File: config.mk
export PLATFORM = ihp-sg13g2
export DESIGN_NAME = uart_tx_sched
export DESIGN_NICKNAME = d
export VERILOG_FILES = /design/src/rtl/uart_tx_sched.sv
export SDC_FILE = /design/constraint.sdc
export NUM_CORES = 1
export LEC_CHECK = 0
export ABC_AREA = 1
export BUFFER_PORTS_ARGS = -buffer_cell sg13g2_buf_1
export CAP_MARGIN = 20
export CORE_ASPECT_RATIO = 1.5
export CORE_MARGIN = 20
export CORE_UTILIZATION = 53
export DETAILED_ROUTE_END_ITERATION = 7
export PLACE_DENSITY = 0.84
export SYNTH_ARGS = -nofsm -noshare
export SYNTH_HDL_FRONTEND = slang
export SYNTH_SLANG_ARGS = --single-unit
File: constraint.sdc
create_clock -name clk -period 1.35 [get_ports clk]
set_clock_uncertainty 0.2 [all_clocks]
set_input_delay 0.27 -clock clk [delete_from_list [all_inputs] [get_ports clk]]
set_output_delay 0.27 -clock clk [all_outputs]
set_load 0.005 [all_outputs]
File: src/rtl/uart_tx_sched.sv
// Two-requester byte scheduler feeding a single uart_byte_tx: per-requester FIFOs, round-robin grant, tx_done watchdog.
// Push to send_en is two edges on an idle link; reqN_ready drops when that requester's FIFO is full.
module uart_tx_sched #(
    parameter int DEPTH     = 4,
    parameter int TO_CYCLES = 2000000
) (
    input  logic       clk,
    input  logic       rst_n,
    input  logic [2:0] baud_cfg,
    input  logic [7:0] req0_data,
    input  logic       req0_valid,
    output logic       req0_ready,
    input  logic [7:0] req1_data,
    input  logic       req1_valid,
    output logic       req1_ready,
    output logic [7:0] data_byte,
    output logic       send_en,
    output logic [2:0] baud_set,
    input  logic       tx_done,
    input  logic       uart_state,
    output logic       byte_done,
    output logic       done_id,
    output logic       busy,
    input  logic       err_clr,
    output logic       timeout_err
);

    localparam int PW = $clog2(DEPTH);
    localparam int CW = PW + 1;
    localparam int WW = $clog2(TO_CYCLES + 1);
    localparam logic [CW-1:0] FULL_CNT = CW'(DEPTH);
    localparam logic [WW-1:0] WD_LAST  = WW'(TO_CYCLES - 1);

    localparam logic [1:0] IDLE = 2'd0;
    localparam logic [1:0] SEND = 2'd1;
    localparam logic [1:0] WAIT = 2'd2;

    logic [7:0]    mem0_q [DEPTH];
    logic [7:0]    mem1_q [DEPTH];
    logic [PW-1:0] wp0_q, wp0_d, rp0_q, rp0_d, wp1_q, wp1_d, rp1_q, rp1_d;
    logic [CW-1:0] cnt0_q, cnt0_d, cnt1_q, cnt1_d;
    logic [1:0]    state_q, state_d;
    logic [7:0]    data_byte_q, data_byte_d;
    logic [2:0]    baud_set_q, baud_set_d;
    logic          send_en_q, send_en_d;
    logic          byte_done_q, byte_done_d;
    logic          done_id_q, done_id_d;
    logic          gid_q, gid_d;
    logic          rr_q, rr_d;
    logic          terr_q, terr_d;
    logic [WW-1:0] wd_q, wd_d;

    logic push0, push1, pop0, pop1, ne0, ne1, grant, win;

    assign req0_ready = (cnt0_q != FULL_CNT);
    assign req1_ready = (cnt1_q != FULL_CNT);
    assign push0 = req0_valid & req0_ready;
    assign push1 = req1_valid & req1_ready;
    assign ne0   = (cnt0_q != '0);
    assign ne1   = (cnt1_q != '0);
    assign grant = (state_q == IDLE) && !uart_state && (ne0 || ne1);
    // rr_q names the requester that wins a tie; a lone non-empty FIFO always wins
    assign win   = (ne0 && ne1) ? rr_q : !ne0;
    assign pop0  = grant && !win;
    assign pop1  = grant && win;

    assign data_byte   = data_byte_q;
    assign send_en     = send_en_q;
    assign baud_set    = baud_set_q;
    assign byte_done   = byte_done_q;
    assign done_id     = done_id_q;
    assign busy        = (state_q != IDLE);
    assign timeout_err = terr_q;

    always_comb begin
        wp0_d  = push0 ? wp0_q + PW'(1) : wp0_q;
        wp1_d  = push1 ? wp1_q + PW'(1) : wp1_q;
        rp0_d  = pop0 ? rp0_q + PW'(1) : rp0_q;
        rp1_d  = pop1 ? rp1_q + PW'(1) : rp1_q;
        cnt0_d = cnt0_q + CW'(push0) - CW'(pop0);
        cnt1_d = cnt1_q + CW'(push1) - CW'(pop1);
    end

    always_comb begin
        state_d     = state_q;
        data_byte_d = data_byte_q;
        baud_set_d  = baud_set_q;
        send_en_d   = 1'b0;
        byte_done_d = 1'b0;
        done_id_d   = done_id_q;
        gid_d       = gid_q;
        rr_d        = rr_q;
        wd_d        = wd_q;
        terr_d      = err_clr ? 1'b0 : terr_q;
        case (state_q)
            IDLE: begin
                if (grant) begin
                    state_d     = SEND;
                    send_en_d   = 1'b1;
                    data_byte_d = win ? mem1_q[rp1_q] : mem0_q[rp0_q];
                    baud_set_d  = baud_cfg;
                    gid_d       = win;
                    rr_d        = !win;
                end
            end
            SEND: begin
                state_d = WAIT;
                wd_d    = '0;
            end
            WAIT: begin
                if (tx_done) begin
                    state_d     = IDLE;
                    byte_done_d = 1'b1;
                    done_id_d   = gid_q;
                end else if (wd_q == WD_LAST) begin
                    // byte is dropped; a timeout beats a same-cycle err_clr
                    state_d   = IDLE;
                    terr_d    = 1'b1;
                    done_id_d = gid_q;
                end else begin
                    wd_d = wd_q + WW'(1);
                end
            end
            default: state_d = IDLE;
        endcase
    end

    always_ff @(posedge clk) begin
        if (push0) mem0_q[wp0_q] <= req0_data;
        if (push1) mem1_q[wp1_q] <= req1_data;
    end

    always_ff @(posedge clk or negedge rst_n) begin
        if (!rst_n) begin
            wp0_q       <= '0;
            rp0_q       <= '0;
            wp1_q       <= '0;
            rp1_q       <= '0;
            cnt0_q      <= '0;
            cnt1_q      <= '0;
            state_q     <= IDLE;
            data_byte_q <= 8'h00;
            baud_set_q  <= 3'd0;
            send_en_q   <= 1'b0;
            byte_done_q <= 1'b0;
            done_id_q   <= 1'b0;
            gid_q       <= 1'b0;
            rr_q        <= 1'b0;
            terr_q      <= 1'b0;
            wd_q        <= '0;
        end else begin
            wp0_q       <= wp0_d;
            rp0_q       <= rp0_d;
            wp1_q       <= wp1_d;
            rp1_q       <= rp1_d;
            cnt0_q      <= cnt0_d;
            cnt1_q      <= cnt1_d;
            state_q     <= state_d;
            data_byte_q <= data_byte_d;
            baud_set_q  <= baud_set_d;
            send_en_q   <= send_en_d;
            byte_done_q <= byte_done_d;
            done_id_q   <= done_id_d;
            gid_q       <= gid_d;
            rr_q        <= rr_d;
            terr_q      <= terr_d;
            wd_q        <= wd_d;
        end
    end

endmodule
==> results of run 1 <==
-- worst max-delay path: cells and delay by family, from the launching register on --
family,cells,cell delay (ns)
buf+inv,4,0.31
simple gates,7,0.65
flops,1,0.19
-- cells by family after synthesis --
| kind of cell | Yosys count |
|---|---|
| AOI/OAI and AO/OA | 144 |
| muxes | 9 |
| DFF | 118 |
| and+or+nand+nor | 219 |
| xor gates and xnor gates | 17 |
| buffers and inverters | 96 |
| other | 1 |
-- layer usage --
metal	track usage	routed length, microns	share of wire
Metal2	0.256	12500	0.55
Metal3	0.113	7780	0.35
Metal4	0.0121	2230	0.099
Metal5	0	28	0.0012
-- worst paths after layout --
kind                                               end  depth (start not counted)
worst min-delay path              wd_q[14]$_DFFE_PN0P_                          2
min in group clk                  wp0_q[0]$_DFFE_PN0P_                          4
worst max-delay path              wd_q[20]$_DFFE_PN0P_                         11
max in group asynchronous         rp1_q[1]$_DFFE_PN0P_                          3
worst min register to register  mem1_q[2][2]$_DFFE_PP_                          2
worst max register to register    wd_q[20]$_DFFE_PN0P_                         11
-- area by class of cell --
type | count | area, sq um | share of cell area
Clock buffer | 49 | 1500 | 0.109
Clock inverter | 10 | 54.4 | 0.00393
Inverter | 66 | 425 | 0.0307
Multi-Input combinational cell | 389 | 3790 | 0.274
Sequential cell | 118 | 5800 | 0.419
Tie cell | 64 | 464 | 0.0335
Timing Repair Buffer | 185 | 1810 | 0.131
-- metrics by stage --
step	hold WS, ns	worst slack [ns]
CTS	0.0263	-0.0480
finish	0.0330	-0.119
detailed placement	0.0803	-0.0686
global route	0.0419	-0.181
floorplan	0.0655	0.0107
global placement	0.0770	0.00519
-- timing repair --
| action | in CTS | in global routing |
|---|---|---|
| endpoints found under the hold margin | 71 | 0 |
| cloned | 0 | 0 |
| hold buffers | 22 | 0 |
| pin swaps | 15 | 31 |
| gates resized for setup | 41 | 63 |
| setup endpoints to repair | 40 | 101 |
| setup buffers | 22 | 17 |
-- power groups by stage --
stage	logic, mW	registers [mW]	clock network (mW)
finish	3.73	7.29	4.95
global route	4.08	7.38	5.14
CTS	3.32	7.23	4.93
detailed placement	2.98	7.23	0
global placement	2.81	7.19	0
floorplan	2.14	7.03	0
-- synthesized netlist by cell type --
| cell type | number | share of area |
|---|---|---|
| a21o_1 | 1 | 0.0013 |
| a21oi_1 | 39 | 0.035 |
| a21oi_2 | 1 | 0.0014 |
| a221oi_1 | 6 | 0.0087 |
| a22oi_1 | 8 | 0.0086 |
| and2_1 | 1 | 0.00090 |
| and3_1 | 1 | 0.0013 |
| buf_1 | 10 | 0.0072 |
| buf_2 | 13 | 0.012 |
| buf_4 | 4 | 0.0058 |
| buf_8 | 3 | 0.0070 |
| dfrbpq_1 | 118 | 0.57 |
| inv_1 | 57 | 0.031 |
| inv_2 | 7 | 0.0050 |
| inv_4 | 2 | 0.0022 |
| mux2_1 | 9 | 0.016 |
| nand2_1 | 105 | 0.076 |
| nand2_2 | 9 | 0.0097 |
| nand2b_1 | 6 | 0.0054 |
| nand3_1 | 17 | 0.015 |
| nand3b_1 | 3 | 0.0038 |
| nand4_1 | 1 | 0.0011 |
| nor2_1 | 39 | 0.028 |
| nor2_2 | 8 | 0.0087 |
| nor2b_1 | 8 | 0.0072 |
| nor2b_2 | 4 | 0.0050 |
| nor3_1 | 15 | 0.014 |
| nor3_2 | 2 | 0.0032 |
| o21ai_1 | 89 | 0.080 |
| tiehi | 1 | 0.00072 |
| xnor2_1 | 14 | 0.020 |
| xor2_1 | 3 | 0.0043 |
-- sequential cells by signal (all words and copies together) (netlist names), 2 cells and up --
signal / cells
cnt1_q: 3
state_q: 2
baud_set: 3
wp0_q: 2
wd_q: 21
rp1_q: 2
mem1_q: 32
data_byte: 8
cnt0_q: 3
wp1_q: 2
mem0_q: 32
rp0_q: 2
==> out/qor.csv, run 1 <==
metric,value,unit
violations,"fanout limit, setup timing",
post-route-period-util,1.09,
power.density,1150,nW/um^2
hold_viol_final,0,
min_period,1.47,ns
h-tree-depth,5,
required,1.39,ns
cts.sinks,118,
nWellTaps,0,
drc_errors,0,
setup_tns,-1.27,ns
initial_core_util,0.551,
routed_via_density,6.02,
firstDrtPassIters,7,
grt_max_degree,17,
synth.area.mux_share,0.0162,
synthDistinctLibCells,32,
max_freq,0.681,GHz
hold_path.class,in2async,
drt_iter0_markers,381,
clk_pin_slew,0.02,ns
synth-simple-area-share,0.179,
cap_violations,0,
cts_buffer_depth,3,
cts_buffers,49,
p_int,11.8,mW
fin_util,0.759,
io_pins,44,
stdcell_count,881,
clk_latency,0.37,ns
power_switching,4.16,mW
cts_tree,done,
comb_power_share,0.233,
grt_pass1_vias,5004,
gp_congestion,0.520,
syn_area,10100,sq um
setup_ws,-0.119,ns
core,18300,sq um
synth_area_per_cell,16.7,sq um
end_kind,register,
synth_xor_area_frac,0.0245,
slew_headroom,0.905,
dp_hpwl,13700,microns
path_cells,inv_2 > nor3_2 > nand2_2 > buf_8 > buf_1 > nor2_2 > nand3_1 > buf_1 > nor3_2 > nand2_1 > nor2b_1,
p_leak,405,nW
wl_per_cell,25.6,microns
track_usage,0.0897,
power.share.switching,0.260,
ys_seq_elements,118,
yosys_warnings,1,
synth_seq_area_share,0.574,
syn2layout_area_growth,37.6,%
critPathKind,reg2reg,
outcome,"finished, violations left",
ir_drop,13.3,mV
slowest_delay,0.19,ns
placed_cells,763,
nets,899,
clock_power_share,0.310,
num_rows,43,
vias,5300,
setup_violations,27,
place_area,11200,sq um
tightest_slew,0.238,ns
die-area,31800,sq um
antenna_found_initial,0,
mostFrequentLayoutCells,"buf_1 (129), dfrbpq_1 (106), nand2_1 (100)",
critPathLaunchType,register,
dieHeight,209,microns
syn_inst,604,
timing.rr.start,wd_q[2]$_DFFE_PN0P_,
wl,22500,microns
layout_commonest_cell,buf_1,
overflow,0,
fill_cells,682,
crit_start,wd_q[2]$_DFFE_PN0P_,
sequentialPowerShare,0.457,
crit_arrival,1.51,ns
dieWidth,153,microns
antenna_left,0,
synth_comb_area_leader,simple AND/OR/NAND/NOR gates,
antenna_cells,0,
cts_root_buffer,buf_8,
drive_above_1_share,0.210,
synth_compound_area_frac,0.135,
port_buffers,43,
r2r_setup_slack,-0.12,ns
drv_fanout,1,
worst-path-max-fanout,2,
grt_pass1_wl,32600,microns
cpMaxStageDelayCell,dfrbpq_2,
final_area,13800,sq um
rsz0062_at_grt,true,
slew_violations,0,
total_power,16.0,mW
Power figures use the tool's default switching activity.
==> run 2, diff against run 1 <==
ABC_AREA = unset   (was 1)
==> run 2 against run 1 <==
Net effect: the run still ends with fanout limit, setup timing unresolved; highest routed layer is now Metal4; wire length down 3.6%; synthesized cell count down 25%; core utilization is 1.2 points lower; first-iteration DRC count shrank 10%; sequential power rose by 2%; critical path depth fell by 4; final area is 0.71% higher; clock power is essentially flat.
==> out/qor.csv, run 2 <==
metric,value,unit,change
drive_above_1_share,0.186,,-0.0244
nWellTaps,0,,unchanged
wl_metal3,7480,microns,-3.9%
clk_pin_slew,0.02,ns,about the same
critPathLaunchType,register,,
syn2layout_area_growth,38.0,%,
cts_buffer_depth,3,,unchanged
synthTopCellsByArea,"dfrbpq_1 (57%), mux2_1 (13%), mux4_1 (6.0%), o21ai_1 (1.9%), xor2_1 (1.6%)",,
rsz0062_at_grt,true,,
sequentialPowerShare,0.456,,about the same
crit_arrival,1.47,ns,-0.04 ns
core,18700,sq um,+2.3%
port_buffers,43,,unchanged
total_power,16.2,mW,+1.6%
firstDrtPassIters,5,,-2
antenna_cells,0,,unchanged
ir_drop,17.9,mV,+34%
setup_ws,-0.0954,ns,+0.0238 ns
dieHeight,209,microns,+0.16%
p_leak,445,nW,+9.8%
gp_congestion,0.503,,-3.4%
hold_depth,3,,
synth_flop_cell,dfrbpq_1,,
dieWidth,153,microns,+0.15%
drt_iter0_markers,341,,-10%
antenna_left,0,,unchanged
hp-start,tx_done,,
tightest_slew,0.239,ns,+0.000667 ns
hold_path.class,in2reg,,
nets,740,,-18%
die-area,31900,sq um,+0.31%
grt_pass1_wl,31300,microns,-3.9%
min_period,1.45,ns,-0.0238 ns
pre_cts_ws,-0.0905,ns,-0.0218 ns
timing.rr.start,cnt0_q[0]$_DFF_PN0_,,
setup_violations,56,,+110%
h-tree-depth,5,,unchanged
syn_area,10100,sq um,+0.40%
ys_seq_elements,118,,unchanged
mostFrequentLayoutCells,"buf_1 (110), dfrbpq_1 (106), mux2_1 (74)",,
largestRegisters,"mem0_q: 32 flops, mem1_q: 32 flops, wd_q: 21 flops",,
hold_viol_final,0,,unchanged
cts_root_buffer,buf_8,,
end_kind,register,,
grt_max_degree,17,,unchanged
p_int,12.5,mW,+6.1%
fin_util,0.747,,-0.0120
whs,0.0535,ns,+0.0205 ns
wl_per_cell,30.0,microns,+18%
yosys_warnings,1,,unchanged
r2r_end,cnt0_q[1]$_DFF_PN0_,,
yosysMostFrequentCell,dfrbpq_1,,
synth_area_per_cell,22.5,sq um,+35%
clk_latency,0.37,ns,about the same
vias,4650,,-12%
yosysTopAreaCell,dfrbpq_1,,
outcome,"finished, violations left",,
r2r.worst_path.cells,7,,-4
power_switching,3.70,mW,-11%
cts_tree,done,,
min_to,byte_done$_DFF_PN0_,,
overflow,0,,unchanged
synthDistinctLibCells,35,,+9.4%
track_usage,0.0867,,-0.00306
slew_violations,0,,unchanged
worst-path-max-fanout,4,,+2
post-synth-top-area-fraction,0.572,,-0.00227
clock_power_share,0.305,,-0.005
slew_headroom,0.905,,about the same
dp_hpwl,13000,microns,-5.6%
critPathKind,reg2reg,,
violations,"fanout limit, setup timing",,
route.metal4.wl,1460,microns,-35%
antenna_found_initial,0,,unchanged
max_freq,0.692,GHz,+1.6%
cts_buffers,49,,unchanged
layout_commonest_cell,buf_1,,
initial_core_util,0.541,,-0.0104
synth_seq_area_share,0.572,,-0.00227
post-route-period-util,1.07,,-0.0176
power.share.switching,0.228,,-0.0325
routed_via_density,6.44,,+7.1%
power.density,1160,nW/um^2,+0.89%
top_layer_used,Metal4,,
grt_pass1_vias,4465,,-11%
netlist_top_cells_count,"dfrbpq_1 (118), mux2_1 (74), inv_1 (21), nor2_1 (21), o21ai_1 (21)",,
wl,21700,microns,-3.6%
drc_errors,0,,unchanged
wl_metal2,12800,microns,+2.3%
num_rows,44,,+2.3%
io_pins,44,,unchanged
comb_power_share,0.239,,+0.006
required,1.37,ns,-0.02 ns
syn_inst,450,,-25%
drv_fanout,1,,unchanged
cts.sinks,118,,unchanged
r2r_setup_slack,-0.1,ns,+0.02 ns
cap_violations,0,,unchanged
run 2: logic make-up after synthesis:
group | count (synthesis) | synth area share
AOI/OAI and AO/OA | 47 | 0.0494
xor gates and xnor gates | 20 | 0.0287
buffers and inverters | 52 | 0.0397
DFF | 118 | 0.572
muxes | 90 | 0.193
other | 1 | 0.000718
and+or+nand+nor | 122 | 0.116
run 2: cell type report:
cell class                 instances  area (sq um)
clock buffer                      49          1500
timing repair buffer             180          2000
multi-input combinational        279          4000
clock inverter                    10          54.4
fill                             637          4730
inverter                          22           123
tie                               64           464
sequential                       118          5800
run 2: stage by stage:
stage | setup TNS (ns) | cell area (sq um) | cells
after floorplan | 0 | 10600 | 513
after global placement | -0.0311 | 11400 | 598
after detailed placement | -0.536 | 11400 | 598
after CTS | -0.0442 | 13500 | 696
after global routing | -6.34 | 13900 | 722
final | -1.11 | 13900 | 722
run 2: worst max-delay path, cell delays in order, from the launching register on:
cell and delay [ns]:
dfrbpq_2 0.19, nand2b_1 0.14, buf_2 0.12, o21ai_1 0.15, buf_1 0.15, nand3_1 0.12, o21ai_1 0.08, xor2_1 0.16
run 2: power by group through the flow:
stage	registers, mW	logic (mW)	clock network [mW]
2_1_floorplan	7.12	2.43	0
3_3_place_gp	7.28	3.16	0
3_5_place_dp	7.35	3.29	0
4_1_cts	7.34	3.49	4.93
5_1_grt	7.51	4.12	5.14
6_report	7.40	3.87	4.95
run 2: how the worst max path moves through the flow:
stage / startpoint / to / slack (ns)
floorplan: wd_q[1]$_DFFE_PN0P_ / done_id$_DFFE_PN0P_ / 0.03
CTS: cnt0_q[0]$_DFF_PN0_ / req0_ready / -0.03
finish: cnt0_q[0]$_DFF_PN0_ / cnt0_q[1]$_DFF_PN0_ / -0.1
global placement: tx_done / wd_q[7]$_DFFE_PN0P_ / -0.02
detailed placement: wd_q[7]$_DFFE_PN0P_ / wd_q[15]$_DFFE_PN0P_ / -0.09
global route: cnt1_q[0]$_DFF_PN0_ / cnt0_q[1]$_DFF_PN0_ / -0.17
run 2: what timing repair did:
item	4_1_cts	5_1_grt
pin swaps	10	34
resized for setup	15	46
endpoints found under the hold margin	68	0
setup buffers	19	29
hold buffers	20	0
endpoints found under the setup margin	24	68
run 2: metal layers:
metal / vias up / track usage
Metal4: 0 / 0.00169
Metal2: 2212 / 0.256
Metal5: - / 0
Metal3: 238 / 0.107
Metal1: 2200 / -
==> run 3, diff against run 2 <==
CORE_UTILIZATION = 55   (was 53)
clock period = 1.55 ns   (was 1.35 ns; I/O delays follow)
==> run 3 against run 2 <==
Net effect: the run ends with fanout limit unresolved; wire length decreased by 11%; clock power down 14%; critical path type unchanged; non-clock buffer count is 61 lower; highest routed layer unchanged.
==> out/qor.csv, run 3 (same netlist as run 2, synthesis figures left out) <==
metric,value,unit,change
outcome,"finished, violations left",,
violations,fanout limit,,
path_delay_family,simple AND/OR/NAND/NOR gates,,
dieWidth,151,microns,-1.4%
top_layer_used,Metal4,,
power.density,1050,nW/um^2,-10%
num_rows,43,,-2.3%
cts_buffers,49,,unchanged
routed_via_density,6.44,,about the same
grt_pass1_wl,29800,microns,-4.9%
antenna_found_initial,0,,unchanged
tightest_slew,0.520,ns,+0.281 ns
crit_top_cell,nor3_1,,
overflow,0,,unchanged
die-area,31000,sq um,-2.8%
route.metal4.wl,993,microns,-32%
min_period,1.55,ns,+0.104 ns
initial_core_util,0.563,,+0.0222
layout_commonest_cell,dfrbpq_1,,
r2r_setup_slack,0.0007,ns,+0.10 ns
timing.rr.start,cnt0_q[0]$_DFF_PN0_,,
track_usage,0.0868,,+0.000172
cts.sinks,118,,unchanged
pre_cts_ws,0.0102,ns,+0.101 ns
nets,679,,-8.2%
setup_ws,0.000724,ns,+0.0961 ns
r2r.worst_path.cells,7,,unchanged
antenna_left,0,,unchanged
dieHeight,206,microns,-1.5%
r2r_end,cnt1_q[2]$_DFF_PN0_,,
critPathKind,reg2reg,,
clk_latency,0.36,ns,about the same
wl_per_cell,29.3,microns,-2.4%
port_buffers,43,,unchanged
drv_fanout,1,,unchanged
cap_violations,0,,unchanged
mostFrequentLayoutCells,"dfrbpq_1 (117), buf_1 (76), mux2_1 (74)",,
gp_congestion,0.506,,+0.72%
total_power,13.6,mW,-16%
cpMaxStageDelayCell,a221oi_1,,
ir_drop,9.88,mV,-45%
syn2layout_area_growth,28.6,%,
layout.area.seq,5780,sq um,-0.34%
dp_hpwl,12900,microns,-0.39%
p_leak,435,nW,-2.1%
worst-path-max-fanout,7,,+3
fin_util,0.724,,-0.0224
largestRegisters,"mem0_q: 32 flops, mem1_q: 32 flops, wd_q: 21 flops",,
drt_iter0_markers,287,,-16%
cts_tree,done,,
antenna_cells,0,,unchanged
firstDrtPassIters,5,,unchanged
hold_path.class,in2async,,
core,17900,sq um,-3.9%
slew_headroom,0.793,,-0.112
slew_violations,0,,unchanged
slowest_delay,0.26,ns,+0.07 ns
io_pins,44,,unchanged
cts_buffer_depth,3,,unchanged
cp.buffers_inverters,2,,unchanged
clk_pin_slew,0.02,ns,about the same
nWellTaps,0,,unchanged
end_kind,register,,
max_freq,0.645,GHz,-6.7%
path_cells,buf_1 > or3_1 > a221oi_1 > buf_2 > nand3b_1 > nor3_1 > nor3_1,,
vias,4254,,-8.5%
grt_pass1_vias,4148,,-7.1%
critPathLaunchType,register,,
setup_violations,0,,-100%
h-tree-depth,5,,unchanged
wl_metal2,11500,microns,-9.7%
multi_input_area,3940,sq um,-1.6%
drc_errors,0,,unchanged
place_area,11000,sq um,-3.5%
hold_viol_final,0,,unchanged
post-route-period-util,1.00,,-0.0711
fill_cells,661,,+3.8%
grt_max_degree,17,,unchanged
final_area,13000,sq um,-6.8%
required,1.57,ns,+0.20 ns
wl_metal3,6880,microns,-8.0%
drive_above_1_share,0.123,,-0.0631
cts_root_buffer,buf_8,,
crit_arrival,1.57,ns,+0.10 ns
wl,19400,microns,-11%
-- run 3: report_power, final --
group	switching (mW)	internal, mW
clock	1.20	3.07
combinational	1.17	1.63
sequential	0.638	5.88
total	3.00	10.6
-- run 3: layout make-up --
class / instances / share of cell area
Sequential cell: 118 / 0.445
Clock inverter: 10 / 0.00419
Multi-Input combinational cell: 279 / 0.303
Clock buffer: 49 / 0.116
Inverter: 22 / 0.00935
Tie cell: 64 / 0.0357
Timing Repair Buffer: 119 / 0.0870
-- run 3: worst register-to-register path: stages (launching register included) --
cell	delay [ns]
dfrbpq_1	0.17
buf_1	0.11
or3_1	0.20
a221oi_1	0.26
buf_2	0.18
nand3b_1	0.12
nor3_1	0.06
nor3_1	0.12
-- run 3: through the flow --
step | TNS, ns | hold WS [ns] | cells
CTS | 0 | 0.00292 | 649
floorplan | 0 | 0.0744 | 513
global placement | 0 | 0.0757 | 570
global route | -0.226 | 0.0480 | 661
finish | 0 | 0.0245 | 661
detailed placement | 0 | 0.0942 | 570
-- run 3: repair_timing --
item                                    in CTS  in global routing
endpoints found under the setup margin       0                 19
hold endpoints to repair                    58                  3
resized for setup                            0                  7
setup buffers                                0                 11
hold buffers                                20                  1
-- run 3: worst max path at each step --
stage	slack, ns	to	from	cells past startpoint
floorplan	0.23	wd_q[7]$_DFFE_PN0P_	tx_done	5
global route	-0.05	cnt1_q[2]$_DFF_PN0_	cnt0_q[0]$_DFF_PN0_	7
detailed placement	0.01	mem0_q[1][5]$_DFFE_PP_	req0_valid	7
CTS	0.03	wd_q[16]$_DFFE_PN0P_	wd_q[1]$_DFFE_PN0P_	6
finish	0.0007	cnt1_q[2]$_DFF_PN0_	cnt0_q[0]$_DFF_PN0_	7
global placement	0.1	cnt1_q[1]$_DFF_PN0_	uart_state	7
-- run 3: per-layer routing --
layer   vias to the layer above  GRT usage
Metal2                     1993      0.252
Metal5                        -          0
Metal4                        0    0.00278
Metal3                      181      0.108
Metal1                     2080          -
